<file path="src/rtl/phy_tx_pkg.sv">
// Shared types and constants for the single-clock PHY Tx lane serializer.
package phy_tx_pkg;

  typedef enum logic {
    TRAIN  = 1'b0,
    ACTIVE = 1'b1
  } link_state_e;

  // K28.5 comma, sent whenever nothing is being transmitted
  localparam logic [7:0] IDLE_K285 = 8'hBC;

  // Ceiling log2, never below 1 so counters always have at least one bit
  function automatic int unsigned clog2(input int unsigned v);
    int unsigned r;
    r = 1;
    for (int unsigned i = 1; i < 32; i++) begin
      if ((64'd1 << i) < 64'(v)) r = i + 1;
    end
    return r;
  endfunction

endpackage

</file>
<file path="src/rtl/phy_tx_lane_serializer_if.sv">
// Lane bundle handshake between the frame source and the serializer.
interface phy_tx_lane_serializer_if #(
  parameter int unsigned LANES = 4,
  parameter int unsigned WIDTH = 8
);

  logic [LANES*WIDTH-1:0] in_data;
  logic [LANES-1:0]       in_valid;
  logic                   in_ready;

  modport master (output in_data, output in_valid, input in_ready);
  modport slave  (input in_data, input in_valid, output in_ready);

endinterface

</file>
<file path="src/rtl/phy_tx_frame_shift.sv">
// Frame-wide shift register; loads lane 0 into the top bits so it leaves first,
// replacing idle or invalid lanes with the IDLE symbol.
module phy_tx_frame_shift
  import phy_tx_pkg::*;
#(
  parameter int unsigned LANES    = 4,
  parameter int unsigned WIDTH    = 8,
  parameter logic [7:0]  IDLE_SYM = IDLE_K285
) (
  input  logic                   clk,
  input  logic                   rst_n,
  input  logic                   load,
  input  logic                   idle_all,
  input  logic [LANES*WIDTH-1:0] data,
  input  logic [LANES-1:0]       valid,
  output logic                   serial
);

  localparam int unsigned FRAME = LANES * WIDTH;
  localparam logic [WIDTH-1:0] IDLE_W = WIDTH'(IDLE_SYM);

  logic [FRAME-1:0] sh;
  logic [FRAME-1:0] load_word_c;

  always_comb begin
    load_word_c = '0;
    for (int unsigned i = 0; i < LANES; i++) begin
      load_word_c[FRAME-1-i*WIDTH -: WIDTH] =
        (!idle_all && valid[i]) ? data[i*WIDTH +: WIDTH] : IDLE_W;
    end
  end

  always_ff @(posedge clk or negedge rst_n) begin
    if (!rst_n) begin
      sh <= '0;
    end else if (load) begin
      sh <= load_word_c;
    end else begin
      sh <= {sh[FRAME-2:0], 1'b0};
    end
  end

  assign serial = sh[FRAME-1];

endmodule

</file>
<file path="src/rtl/phy_tx_lane_serializer.sv">
// Single-clock PHY Tx: frame counter, TRAIN/ACTIVE link FSM, recirculation
// to the tester port and MSB-first serialisation of the lane bundle.
module phy_tx_lane_serializer
  import phy_tx_pkg::*;
#(
  parameter int unsigned LANES      = 4,
  parameter int unsigned WIDTH      = 8,
  parameter logic [7:0]  IDLE_SYM   = IDLE_K285,
  parameter int unsigned ACT_FRAMES = 2
) (
  input  logic                      clk32f,
  input  logic                      reset,
  phy_tx_lane_serializer_if.slave   bus,
  input  logic                      rx_active,
  output logic                      out_serial,
  output logic                      out_sync,
  output logic                      link_active,
  output logic [LANES*WIDTH-1:0]    recir_data,
  output logic [LANES-1:0]          recir_valid
);

  localparam int unsigned FRAME = LANES * WIDTH;
  localparam int unsigned CNT_W = clog2(FRAME);
  localparam int unsigned ACT_W = clog2(ACT_FRAMES + 1);
  localparam logic [CNT_W-1:0] LAST    = CNT_W'(FRAME - 1);
  localparam logic [ACT_W-1:0] ACT_MAX = ACT_W'(ACT_FRAMES);

  logic [CNT_W-1:0] cnt;
  logic [CNT_W-1:0] cnt_next_c;
  logic [ACT_W-1:0] act_cnt;
  logic [ACT_W-1:0] act_next_c;
  link_state_e      state;
  link_state_e      state_next_c;
  logic             boundary_c;
  logic             handshake_c;
  logic             load_idle_c;
  logic             ready_q;

  // Next counter, activity and link state as they will be after this edge
  always_comb begin
    boundary_c   = (cnt == LAST);
    cnt_next_c   = boundary_c ? '0 : cnt + 1'b1;
    act_next_c   = '0;
    state_next_c = state;
    if (rx_active) begin
      act_next_c = (act_cnt == ACT_MAX) ? ACT_MAX : act_cnt + 1'b1;
    end
    if (!rx_active) begin
      state_next_c = TRAIN;
    end else if (act_next_c == ACT_MAX) begin
      state_next_c = ACTIVE;
    end
    handshake_c = |bus.in_valid;
    load_idle_c = (state_next_c == TRAIN);
  end

  // in_ready and out_sync are precomputed from the next count so they stay flops
  always_ff @(posedge clk32f or negedge reset) begin
    if (!reset) begin
      cnt         <= '0;
      act_cnt     <= '0;
      state       <= TRAIN;
      ready_q     <= 1'b0;
      out_sync    <= 1'b1;
      link_active <= 1'b0;
      recir_data  <= '0;
      recir_valid <= '0;
    end else begin
      cnt      <= cnt_next_c;
      ready_q  <= (cnt_next_c == LAST);
      out_sync <= (cnt_next_c == '0);
      if (boundary_c) begin
        act_cnt     <= act_next_c;
        state       <= state_next_c;
        link_active <= (state_next_c == ACTIVE);
        if (load_idle_c && handshake_c) begin
          recir_data  <= bus.in_data;
          recir_valid <= bus.in_valid;
        end else begin
          recir_valid <= '0;
        end
      end
    end
  end

  assign bus.in_ready = ready_q;

  phy_tx_frame_shift #(
    .LANES    (LANES),
    .WIDTH    (WIDTH),
    .IDLE_SYM (IDLE_SYM)
  ) u_shift (
    .clk      (clk32f),
    .rst_n    (reset),
    .load     (boundary_c),
    .idle_all (load_idle_c),
    .data     (bus.in_data),
    .valid    (bus.in_valid),
    .serial   (out_serial)
  );

endmodule

</file>
<file path="src/flat_wrapper.sv">
// flat-port wrapper written by rule: the top's interface ports become plain ports
module phy_tx_lane_serializer_flat import phy_tx_pkg::*;
#(
  parameter int unsigned LANES      = 4,
  parameter int unsigned WIDTH      = 8,
  parameter logic [7:0]  IDLE_SYM   = IDLE_K285,
  parameter int unsigned ACT_FRAMES = 2
)
  (clk32f, reset, rx_active, out_serial, out_sync, link_active, recir_data, recir_valid, bus_in_data, bus_in_valid, bus_in_ready);
  phy_tx_lane_serializer_if #(.LANES(LANES), .WIDTH(WIDTH)) bus_i ();
  input  logic clk32f;
  input  logic reset;
  input  logic rx_active;
  output logic out_serial;
  output logic out_sync;
  output logic link_active;
  output logic [LANES*WIDTH-1:0] recir_data;
  output logic [LANES-1:0] recir_valid;
  input wire logic [$bits(bus_i.in_data)-1:0] bus_in_data;
  input wire logic [$bits(bus_i.in_valid)-1:0] bus_in_valid;
  output wire logic [$bits(bus_i.in_ready)-1:0] bus_in_ready;
  assign bus_i.in_data = bus_in_data;
  assign bus_i.in_valid = bus_in_valid;
  assign bus_in_ready = bus_i.in_ready;
  phy_tx_lane_serializer #(.LANES(LANES), .WIDTH(WIDTH), .IDLE_SYM(IDLE_SYM), .ACT_FRAMES(ACT_FRAMES)) u_core (.clk32f(clk32f), .reset(reset), .bus(bus_i), .rx_active(rx_active), .out_serial(out_serial), .out_sync(out_sync), .link_active(link_active), .recir_data(recir_data), .recir_valid(recir_valid));
endmodule
</file>
<file path="config.mk">
export PLATFORM = asap7
export DESIGN_NAME = phy_tx_lane_serializer_flat
export DESIGN_NICKNAME = d
export VERILOG_FILES = /design/src/rtl/phy_tx_pkg.sv /design/src/rtl/phy_tx_lane_serializer_if.sv /design/src/rtl/phy_tx_frame_shift.sv /design/src/rtl/phy_tx_lane_serializer.sv /design/src/flat_wrapper.sv
export SDC_FILE = /design/constraint.sdc
export NUM_CORES = 1
export LEC_CHECK = 0
export BUFFER_PORTS_ARGS = -buffer_cell BUFx2_ASAP7_75t_R
export CAP_MARGIN = 20
export CORE_UTILIZATION = 50
export CORNER = TC
export CTS_BUF_LIST = BUFx8_ASAP7_75t_R BUFx16f_ASAP7_75t_R
export DETAILED_ROUTE_END_ITERATION = 10
export PLACE_DENSITY = 0.84
export SETUP_SLACK_MARGIN = 2.0
export SLEW_MARGIN = 10
export SYNTH_ARGS = -nofsm -noshare
export SYNTH_HDL_FRONTEND = slang
export SYNTH_SLANG_ARGS = --single-unit
</file>
<file path="constraint.sdc">
# times in ps, capacitances in fF
create_clock -name clk32f -period 628 [get_ports clk32f]
set_input_delay 125.6 -clock clk32f [delete_from_list [all_inputs] [get_ports clk32f]]
set_output_delay 125.6 -clock clk32f [all_outputs]
set_load 1 [all_outputs]
</file>
Word-level counts from Yosys, hierarchy flattened:

Index checks and enable logic that the tools add are counted.

* output and inout bits: 40
* input port bits: 39
* word-level logic and storage cells: 34
* register bits after elaboration: 78

* equality and inequality tests: 4
* muxes and demuxes: 11
* bitwise logic cells: 1
* $add $sub $neg: 2
* reduce and logical (&&, ||, !) cells: 8

Operators by type and width (count)
* $mux 32: 1
* $mux 8: 4
* $eq 5x5->1 const B: 2
* $add 5x1->5 const B: 1
* $logic_and 1x1->1: 5
* $logic_not 5->1: 1
* $mux 5: 1
* $eq 2x2->1 const B: 2
* $mux 2: 2
* $mux 4: 1
* $reduce_or 4->1: 1
* $add 2x1->2 const B: 1
* $mux 1: 2
* $reduce_and 2->1: 1
* $not 1->1: 1

Depth between registers and ports, before layout:

Gate-level depths: netlist of the first run.

* word-level depth: 9
* depth in mapped cells: 6
* mapped depth without buffers: 4

Cells and area by module:

From an unflattened synthesis of the first run, not the netlist that was laid out.

* cell total of the unflattened synthesis: 339
* area, all modules: 50.870 um2

Modules (own cells, without submodules)
* phy_tx_lane_serializer: area each 29.831 um2, instances 1, cells each 196
* phy_tx_frame_shift: area each 21.039 um2, instances 1, cells each 143

Worst setup path after synthesis of the first run:

No wires, ideal clock.

* path type: input-to-reg
* start: input port bus_in_valid[2]
* end: register u_core.recir_data[10]
* cell stages on the path: 6
* data required time: 609.2 ps
* setup slack: 337.0 ps
* data arrival time: 272.2 ps
* library setup time: 18.8 ps
* cells stage by stage: BUFx2 NOR2x1 AO21x2 NOR2x2 BUFx6f OA21x2

* longest elaborated chain between the ends: 3

RTL lines
* start, declared: line flat_wrapper.sv:20 `input wire logic [$bits(bus_i.in_valid)-1:0] bus_in_valid;`
* $reduce_or 4->1: line phy_tx_lane_serializer.sv:53 `handshake_c = |bus.in_valid;`
* $logic_and 1x1->1: line phy_tx_lane_serializer.sv:76 `if (load_idle_c && handshake_c) begin`
* $reduce_and 2->1 (no source line)
* end signal, assigned: line phy_tx_lane_serializer.sv:77 `recir_data <= bus.in_data;`
* end, declared: line phy_tx_lane_serializer.sv:18 `output logic [LANES*WIDTH-1:0] recir_data,`

Every way passes these cells.
A chain may end at the register's enable or synchronous reset.

Worst setup path in the final report of the first run:

* start: register u_core.act_cnt[1]
* end: register u_core.recir_data[5]

* longest elaborated chain between the ends: 9
* elaborated cells on any way between the ends: 10
* those cells by class: add/sub (1); eq/ne (2); mux (4); bitwise (1); reduce/logical (2)

RTL lines
* start, declared: line phy_tx_lane_serializer.sv:30 `logic [ACT_W-1:0] act_cnt;`
* start signal, assigned: line phy_tx_lane_serializer.sv:73 `act_cnt <= act_next_c;`
* $add 2x1->2 / $eq 2x2->1 (equally long branches): line phy_tx_lane_serializer.sv:46 `act_next_c = (act_cnt == ACT_MAX) ? ACT_MAX : act_cnt + 1'b1;`
* $mux 2 *: line phy_tx_lane_serializer.sv:46
* $mux 2 *: line phy_tx_lane_serializer.sv:45 `if (rx_active) begin`
* $eq 2x2->1 *: line phy_tx_lane_serializer.sv:50 `end else if (act_next_c == ACT_MAX) begin`
* $mux 1 *: line phy_tx_lane_serializer.sv:50
* $mux 1 *: line phy_tx_lane_serializer.sv:48 `if (!rx_active) begin`
* $not 1->1 *: line phy_tx_lane_serializer.sv:54 `load_idle_c = (state_next_c == TRAIN);`
* $logic_and 1x1->1 *: line phy_tx_lane_serializer.sv:76
* $reduce_and 2->1 (no source line) *

Every way passes the cells marked *; elsewhere a longest branch is shown, timed or not.

==> impl_metrics.json, run 1 <==
{
  "outcome": "finished clean",
  "clock_skew_ps": 3.093,
  "grt_pass1_wl_mm": 1.544,
  "cts_tree": "done",
  "drtAntennaViolNets": 0,
  "placed_cells": 539,
  "critPathLaunch": "u_core.act_cnt[1]",
  "cts_hold_buf": 0,
  "start_util": 0.5073,
  "synthArstFlopShare": 1.000,
  "synth_top_cell_by_area": "DFFASRHQNx1",
  "cts_setup_buffers": 0,
  "io_buffers": 78,
  "p_int_uw": 178.3,
  "cts_htree_levels": 3,
  "timing_worst_setup_path_type": "reg2reg",
  "register_area_sq_um": 29.57,
  "clk_latency_ps": 53,
  "hold_path.class": "reg2reg",
  "ys_types": 22,
  "power_density_mw_per_mm2": 3999,
  "cts_made_buffers": 9,
  "syn_area_per_cell_sq_um": 0.1533,
  "synth_warnings": 1,
  "yosysMostFrequentCell": "DFFASRHQNx1",
  "grt_pass1_vias": 3294,
  "fin_area_sq_um": 62.13,
  "cp-start-kind": "flip-flop",
  "netlist_top_cells_count": "DFFASRHQNx1 (78), INVx1 (71), OA21x2 (33), OR3x1 (33), NOR2x1 (22)",
  "synth_ff_type": "DFFASRHQNx1",
  "synth.area.top_cells": "DFFASRHQNx1 (58%), OA21x2 (6.6%), INVx1 (6.1%), OR3x1 (5.7%), NOR2x1 (3.8%)",
  "cts.repair.resized": 0,
  "first_pass_iters": 4,
  "finalSetupViolations": 0,
  "min_path_cells": 1,
  "clock-sinks": 78,
  "cts_max_path_buffers": 2,
  "fp.dieH_um": 12.09,
  "worst_pin_slew_ps": 236.2,
  "dpl-instance-area_sq_um": 60.03,
  "path_max_fanout": 65,
  "die_area_sq_um": 146.1,
  "m3_usage": 0.1561,
  "hold_start": "u_core.u_shift.sh[6]",
  "maxSlewHeadroom": 0.2620,
  "diodes": 0,
  "maxCapViolCount": 0,
  "setup_tns_ps": 0,
  "period_needed_ps": 410.9,
  "viasPerCell": 6.308,
  "overflow": 0,
  "r2r_cells": 4,
  "ios": 79,
  "comb_power_share": 0.120,
  "row_count": 37,
  "grt_max_degree": 66,
  "grtUsagem2": 0.1851,
  "multi_input_area_sq_um": 15.92,
  "syn_to_final_growth_pct": 22.06,
  "cts_root_buffer": "BUFx8",
  "arrival_ps": 458,
  "drv_slew": 0,
  "drc": 0,
  "synth_top_area_frac": 0.5809,
  "yosysSeqAreaShare": 0.5809,
  "fin_hold_ws_ps": 51.08,
  "reg2reg_from": "u_core.act_cnt[1]",
  "clkTransAtPathRegs_ps": 16,
  "p_seq_frac": 0.449,
  "wirelength_um": 956,
  "finalCritPeriodShare": 0.6543,
  "fin_nets": 515,
  "ir_worst_vdd_mv": 1.664,
  "critPathCaptureType": "flip-flop",
  "final_cell_count_no_fill": 555,
  "coreArea_sq_um": 100.3,
  "track_usage": 0.08088,
  "cp_data_required_time_ps": 675,
  "postSynthCellCount": 332,
  "p_leak_uw": 0.04065,
  "drive_gt1_frac": 0.2827,
  "gp_congestion": 0.5189,
  "post_drt_wl_per_cell_um": 1.723,
  "fmax_ghz": 2.434,
  "syn_area_sq_um": 50.90,
  "fill_cells": 537,
  "busiest_layer": "M2",
  "die_w_um": 12.09,
  "rsz0062_at_grt": "no",
  "drt_iter0_markers": 112,
  "ys_ff_latch": 78,
  "p_clk_frac": 0.432,
  "grt_use_m4": 0.02432,
  "power.total_uw": 248.5,
  "via_count": 3501,
  "p_sw_uw": 70.11,
  "switching_share": 0.2822,
  "final_hold_viol_count": 0,
  "dp_hpwl_um": 665.3
}
-- cell usage in the layout, fill, tap and decap left out, types with 2 or more instances in the layout --
cell type,instances
AND2x2,3
AND4x1,13
AO21x1,15
AO32x1,15
AOI22x1,5
BUFx2,78
BUFx3,2
BUFx8,10
DFFASRHQNx1,78
INVx1,73
INVx2,2
INVx3,2
NAND2x1,4
NOR2x1,22
OA21x2,33
OAI22x1,4
OR3x1,33
OR5x1,2
TIEHIx1,78
XOR2x2,4
-- path summary, 6_finish.rpt --
check / slack [ps] / endpoint
max: 217 / u_core.recir_data[5]
min: 51 / u_core.u_shift.sh[7]
max reg2reg: 217 / u_core.recir_data[5]
min reg2reg: 51 / u_core.u_shift.sh[7]
max in group asynchronous: 383 / u_core.u_shift.sh[20]
min in group asynchronous: 108 / u_core.cnt[2]
-- per-stage QoR --
stage	utilization	worst slack (ps)
after global routing	0.6192	201.5
final	0.6192	217.1
after global placement	0.5982	201.4
after detailed placement	0.5982	200.5
after floorplan	-	337.0
after CTS	0.6192	233.1
-- routing by layer --
metal / wire (um) / vias up
M2: 339 / 1892
M5: 52 / 0
M3: 452 / 263
M7: 0 / -
M4: 111 / 52
M1: - / 1294
M6: 0 / 0
-- logic make-up (layout without fill, tap and decap cells) --
group / Yosys count / count (layout) / share of synthesized area
AOI/OAI and AO/OA: 74 / 74 / 0.1564
and+or+nand+nor: 80 / 80 / 0.1438
DFF: 78 / 78 / 0.5809
other: 1 / 78 / 0.0008594
xor gates and xnor gates: 4 / 4 / 0.01260
buffers and inverters: 95 / 167 / 0.1054
-- registers in the layout, indices dropped and copies added, names as in the netlist --
register / count
u_core.link_active: 1
u_core.cnt: 5
u_core.recir_data: 32
u_core.out_sync: 1
u_core.act_cnt: 2
u_core.u_shift.sh: 32
u_core.bus.in_ready: 1
u_core.recir_valid: 4
-- power groups by stage --
stage,logic [uW],clock network [uW],registers [uW]
after floorplan,15.5,0,114
after global placement,29.5,0,114
after detailed placement,29.6,0,114
after CTS,29.7,108,112
after global routing,31.6,112,112
final,29.7,107,111
-- critical path, stage by stage, from the launching register on --
cell         delay (ps)
DFFASRHQNx1          72
XOR2x2               42
OA21x2              100
NOR2x2              111
OA21x2               51
-- final cells by class --
type                            instances  area share
Clock inverter                          6    0.005632
Timing Repair Buffer                   80     0.09434
Sequential cell                        78      0.4759
Inverter                               71     0.04999
Tie cell                               78     0.05492
Clock buffer                           10     0.02816
Tap cell                               74     0.03473
Multi-Input combinational cell        158      0.2563
(Power assumes the default switching activity.)
==> run 2, diff against run 1 <==
Settings changed: ABC_AREA from default to 1, PLACE_DENSITY 0.84 to 0.83.
Clock period 628 ps to 430 ps, I/O delays scaled along.
==> run 2 against run 1 <==
Effect of this change:
- first-iteration DRC count fell by 45%
- register-to-register slack got worse by 110 ps
- via count grew 5.7%
- die area increased by 13%
- clock power increased by 54%
- wire length is 11% higher
- clock skew rose by 0.35 ps
- clock-buffer cell count grew 1
- critical path type unchanged
- largest cell class unchanged
==> impl_metrics.json, run 2 <==
{
  "postSynthCellCount": 375,
  "synth_ff_type": "DFFASRHQNx1",
  "finalSetupViolations": 0,
  "synthAdderAreaFrac": 0,
  "final_hold_viol_count": 0,
  "post_drt_wl_per_cell_um": 1.735,
  "synth_warnings": 1,
  "path_max_fanout": 22,
  "via_count": 3701,
  "netlist_top_cells_count": "DFFASRHQNx1 (78), INVx1 (67), OAI21x1 (45)",
  "power_density_mw_per_mm2": 5577,
  "cts_made_buffers": 9,
  "fp.dieH_um": 12.84,
  "synth.area.top_cells": "DFFASRHQNx1 (50%), NAND3x1 (12%), OAI21x1 (8.9%), NAND2x1 (5.4%), INVx1 (5.0%)",
  "final_cell_count_no_fill": 611,
  "largestRegisters": "u_core.recir_data x32, u_core.u_shift.sh x32, u_core.cnt x5",
  "maxSlewHeadroom": 0.5249,
  "ys_ff_latch": 78,
  "start_util": 0.5168,
  "cts_tree": "done",
  "overflow": 0,
  "synth_xor_area_frac": 0.01364,
  "grt_pass1_vias": 3655,
  "synth_comb_area_leader": "simple AND/OR/NAND/NOR gates",
  "cp-start-kind": "flip-flop",
  "gp_congestion": 0.5384,
  "synth_top_cell_by_area": "DFFASRHQNx1",
  "first_pass_iters": 4,
  "drtAntennaViolNets": 0,
  "ir_worst_vdd_mv": 3.190,
  "ys_types": 25,
  "arrival_ps": 356,
  "grt_pass1_wl_mm": 1.744,
  "switching_share": 0.3030,
  "fin_nets": 567,
  "clk_latency_ps": 54,
  "cts_max_path_buffers": 2,
  "setup_tns_ps": 0,
  "syn_area_sq_um": 58.77,
  "slowest_stage": "DFFASRHQNx1",
  "pre_cts_ws_ps": 103.7,
  "p_int_uw": 276.4,
  "maxCapViolCount": 0,
  "finalCritPeriodShare": 0.7489,
  "most-common-layout-cells": "BUFx2 (78), DFFASRHQNx1 (78), TIEHIx1 (78)",
  "diodes": 0,
  "dp_hpwl_um": 805.3,
  "row_count": 39,
  "timing_worst_setup_path_type": "reg2reg",
  "drt_iter0_markers": 62,
  "die_w_um": 12.84,
  "critPathTopFamily": "simple AND/OR/NAND/NOR gates",
  "hold_path.class": "in2async",
  "p_leak_uw": 0.04612,
  "coreArea_sq_um": 113.7,
  "cts_root_buffer": "BUFx8",
  "p_seq_frac": 0.423,
  "synth-simple-area-share": 0.2476,
  "placed_cells": 595,
  "synth_top_area_frac": 0.5031,
  "worst_pin_slew_ps": 152.0,
  "outcome": "finished clean",
  "clkTransAtPathRegs_ps": 15,
  "clock-sinks": 78,
  "drv_slew": 0,
  "grt_max_degree": 38,
  "comb_power_share": 0.160,
  "cts_htree_levels": 3,
  "synthArstFlopShare": 1.000,
  "fin_hold_ws_ps": 41.79,
  "p_sw_uw": 120.1,
  "syn_to_final_growth_pct": 20.99,
  "viasPerCell": 6.057,
  "p_clk_frac": 0.417,
  "yosysMostFrequentCell": "DFFASRHQNx1",
  "fill_cells": 597,
  "fmax_ghz": 3.105,
  "critPathCaptureType": "flip-flop",
  "cts_hold_buf": 0,
  "cp_slowest_stage_delay_ps": 77,
  "yosysSeqAreaShare": 0.5031,
  "drive_gt1_frac": 0.2795,
  "period_needed_ps": 322.0,
  "wirelength_mm": 1.060,
  "path_buf_inv": 0,
  "path_cells": "NOR2x2 -> NAND2x1 -> NOR2x2 -> NAND2x1 -> NOR2x1 -> AOI21x1",
  "syn_area_per_cell_sq_um": 0.1567,
  "cts.repair.resized": 0,
  "drc": 0,
  "ios": 79,
  "final.setup.worst_slack_ps": 108.0,
  "track_usage": 0.08355,
  "rsz0062_at_grt": "no",
  "cts_setup_buffers": 0,
  "cp_data_required_time_ps": 464,
  "synth-compound-area-share": 0.1479,
  "clock_skew_ps": 3.440,
  "io_buffers": 78,
  "die_area_sq_um": 164.9
}
## run 2: changes by cell type after synthesis, sizes merged, moves of 19 or more
| cell | before | now |
|---|---|---|
| AND2 | 3 | 22 |
| OAI21 | 1 | 45 |
| OR3 | 33 | 0 |
| AOI21 | 0 | 22 |
| NAND3 | 0 | 44 |
| NAND2 | 4 | 37 |
| OA21 | 33 | 2 |
## run 2: layout make-up
cell class,count,area [sq um],area share
well taps,78,2.274,0.03199
flip-flops and latches,78,29.57,0.4158
clock buffers,11,1.925,0.02707
multi-input cells,205,24.04,0.3381
clock inverters,5,0.2916,0.004101
inverters,69,3.062,0.04306
repair buffers,87,6.532,0.09186
tie cells,78,3.412,0.04798
## run 2: power by group through the flow
| stage | clock (uW) | sequential [uW] | combinational (uW) |
|---|---|---|---|
| final | 165 | 168 | 63.5 |
| after global routing | 173 | 168 | 67.7 |
| after CTS | 166 | 168 | 64.0 |
| after detailed placement | 0 | 171 | 63.8 |
| after global placement | 0 | 171 | 62.9 |
| after floorplan | 0 | 171 | 37.6 |
## run 2: final timing paths
| path | startpoint | to | slack, ps | depth (start not counted) |
|---|---|---|---|---|
| min in group clk32f | bus_in_data[27] | u_core.u_shift.sh[3] | 53 | 3 |
| max in group asynchronous | reset | u_core.bus.in_ready | 299 | 2 |
| worst max register to register | u_core.cnt[0] | u_core.u_shift.sh[26] | 108 | 6 |
| worst min register to register | u_core.recir_valid[0] | u_core.recir_valid[0] | 60 | 1 |
| worst min-delay path | reset | u_core.recir_data[13] | 42 | 1 |
| worst max-delay path | u_core.cnt[0] | u_core.u_shift.sh[26] | 108 | 6 |
## run 2: logic make-up (layout without fill, tap and decap cells)
logic type / count (synthesis) / after routing
AOI/OAI and AO/OA: 74 / 74
xor gates and xnor gates: 5 / 5
buffers and inverters: 91 / 172
DFF: 78 / 78
other: 1 / 78
and+or+nand+nor: 126 / 126
## run 2: per-layer routing
| layer | global-route usage | wire length [um] | vias to the layer above |
|---|---|---|---|
| M1 | - | - | 1391 |
| M2 | 0.1867 | 361 | 2022 |
| M3 | 0.1601 | 507 | 237 |
| M4 | 0.02972 | 139 | 51 |
| M5 | 0.03743 | 52 | 0 |
| M6 | 0 | 0 | 0 |
| M7 | 0 | 0 | - |
## run 2: stage by stage
| stage | util | instance area, sq um | total power [uW] |
|---|---|---|---|
| after floorplan | - | 62.14 | 208.3 |
| after CTS | 0.6253 | 71.11 | 397.3 |
| after global placement | 0.6058 | 68.89 | 234.0 |
| after global routing | 0.6253 | 71.11 | 408.6 |
| final | 0.6253 | 71.11 | 396.5 |
| after detailed placement | 0.6058 | 68.89 | 235.0 |
==> run 3, diff against run 2 <==
Settings changed: ABC_AREA 1 to 0, PLACE_DENSITY 0.83 to 0.84.
Clock period 430 ps to 300 ps, I/O delays scaled along.
==> run 3 against run 2 <==
Effect of this change:
- non-clock buffer count rose by 3
- die area fell by 11%
- register-to-register slack got worse by 96 ps
- clock skew barely moved
- design area fell by 11%
==> impl_metrics.json, run 3 (synthesized netlist as in run 1, its figures left out) <==
{
  "period_needed_ps": 287.8,
  "hold_path.class": "in2reg",
  "p_int_uw": 395.0,
  "drv_slew": 0,
  "r2r_slack_ps": 12,
  "p_clk_frac": 0.453,
  "worst_pin_slew_ps": 138.9,
  "arrival_ps": 323,
  "maxSlewHeadroom": 0.5660,
  "slowest_stage": "DFFASRHQNx1",
  "syn_to_final_growth_pct": 24.49,
  "power_density_mw_per_mm2": 8558,
  "ir_worst_vdd_mv": 2.906,
  "grt_max_degree": 79,
  "fmax_ghz": 3.474,
  "coreArea_sq_um": 100.3,
  "cts_hold_buf": 0,
  "gp_congestion": 0.5288,
  "io_buffers": 78,
  "clock_skew_ps": 3.401,
  "critPathLaunch": "u_core.cnt[3]",
  "wirelength_um": 966,
  "cts_made_buffers": 9,
  "finalSetupViolations": 0,
  "crit_end": "u_core.recir_data[15]",
  "grt_pass1_vias": 3427,
  "clk_latency_ps": 54,
  "clkTransAtPathRegs_ps": 16,
  "maxCapViolCount": 0,
  "cts_htree_levels": 3,
  "fp.dieH_um": 12.09,
  "rsz0062_at_grt": "no",
  "path_max_fanout": 32,
  "reg2reg_from": "u_core.cnt[3]",
  "outcome": "finished clean",
  "critPathTopFamily": "simple AND/OR/NAND/NOR gates",
  "finalCritPeriodShare": 0.9594,
  "die_area_sq_um": 146.1,
  "worst-path-stages": 4,
  "p_seq_frac": 0.430,
  "row_count": 37,
  "viasPerCell": 6.388,
  "cts_root_buffer": "BUFx8",
  "largestRegisters": "u_core.recir_data x32, u_core.u_shift.sh x32, u_core.cnt x5",
  "drc": 0,
  "timing_worst_setup_path_type": "reg2reg",
  "clock-sinks": 78,
  "path_buf_inv": 0,
  "pre_cts_ws_ps": 18.07,
  "drt_iter0_markers": 129,
  "r2r_cells": 4,
  "switching_share": 0.2715,
  "start_util": 0.5073,
  "comb_power_share": 0.117,
  "drive_gt1_frac": 0.2994,
  "via_count": 3609,
  "setup_tns_ps": 0,
  "r2r_end": "u_core.recir_data[15]",
  "p_leak_uw": 0.04310,
  "final_hold_viol_count": 0,
  "cp-start-kind": "flip-flop",
  "final.setup.worst_slack_ps": 12.17,
  "path_cells": "OR5x1 -> AO21x2 -> NOR2x2 -> OA21x2",
  "fill_cells": 520,
  "drtAntennaViolNets": 0,
  "cp_data_required_time_ps": 335,
  "cts_setup_buffers": 0,
  "most-common-layout-cells": "BUFx2 (78), DFFASRHQNx1 (78), TIEHIx1 (78)",
  "cts.repair.resized": 0,
  "diodes": 0,
  "cts_tree": "done",
  "first_pass_iters": 3,
  "post_drt_wl_per_cell_um": 1.710,
  "die_w_um": 12.09,
  "ios": 79,
  "track_usage": 0.08286,
  "dp_hpwl_um": 679,
  "critPathCaptureType": "flip-flop",
  "fin_nets": 525,
  "overflow": 0,
  "p_sw_uw": 147.2,
  "cp_slowest_stage_delay_ps": 71,
  "grt_pass1_wl_mm": 1.565,
  "cts_max_path_buffers": 2
}
-- run 3: changes by cell type in the layout (fill, tap and decap cells not counted), moves of 14 or more --
cell / before / now
AND2x2: 22 / 3
AO21x1: 1 / 15
AO32x1: 0 / 15
AOI21x1: 22 / 0
NAND2x1: 36 / 4
NAND3x1: 44 / 0
NOR2x1: 5 / 22
OA21x2: 2 / 33
OAI21x1: 45 / 1
OR3x1: 0 / 33
-- run 3: power groups by stage --
stage                     Combinational (uW)  Clock, uW  Sequential, uW
after floorplan                         32.5          0             238
after global placement                  62.9          0             238
after detailed placement                63.4          0             238
after CTS                               63.6        247             234
after global routing                    67.4        258             234
final                                   63.5        245             233
-- run 3: metrics by stage --
stage,utilization,hold WS [ps],power [uW],area [sq um],std cells
5_1_grt,0.6315,21.36,559.3,63.36,565
3_5_place_dp,0.6081,52.20,301.8,61.02,549
3_3_place_gp,0.6081,52.08,301.1,61.02,549
2_1_floorplan,-,33.33,270.4,54.27,409
4_1_cts,0.6315,22.64,544.3,63.36,565
6_report,0.6315,23.17,542.3,63.36,565
-- run 3: worst min-delay path by stage --
stage                                     from                   end  slack [ps]  depth (start not counted)
final                          bus_in_data[24]  u_core.u_shift.sh[0]          23                          2
after floorplan                          reset       u_core.out_sync          33                          0
after CTS                      bus_in_data[24]  u_core.u_shift.sh[0]          23                          2
after global placement    u_core.u_shift.sh[3]  u_core.u_shift.sh[4]          52                          1
after global routing           bus_in_data[24]  u_core.u_shift.sh[0]          21                          2
after detailed placement  u_core.u_shift.sh[4]  u_core.u_shift.sh[5]          52                          1
-- run 3: metal layers --
layer | vias to the layer above | part of all wire | GRT usage | routed length, um
M7 | - | 0 | 0 | 0
M6 | 0 | 0 | 0 | 0
M5 | 0 | 0.048 | 0.04053 | 46
M4 | 53 | 0.094 | 0.02216 | 91
M3 | 250 | 0.49 | 0.1631 | 472
M2 | 1992 | 0.37 | 0.1848 | 355
M1 | 1314 | - | - | -
-- run 3: area by class of cell --
type	count	area [sq um]	area share
well taps	74	2.158	0.03405
inverters	71	3.106	0.04901
clock inverters	4	0.2479	0.003912
clock buffers	12	2.100	0.03313
multi-input cells	158	15.92	0.2513
repair buffers	90	6.853	0.1081
flip-flops and latches	78	29.57	0.4666
tie cells	78	3.412	0.05384
-- run 3: worst register-to-register path, stage delays in order (launching register included) --
cell and delay (ps):
DFFASRHQNx1 71, OR5x1 61, AO21x2 35, NOR2x2 55, OA21x2 47
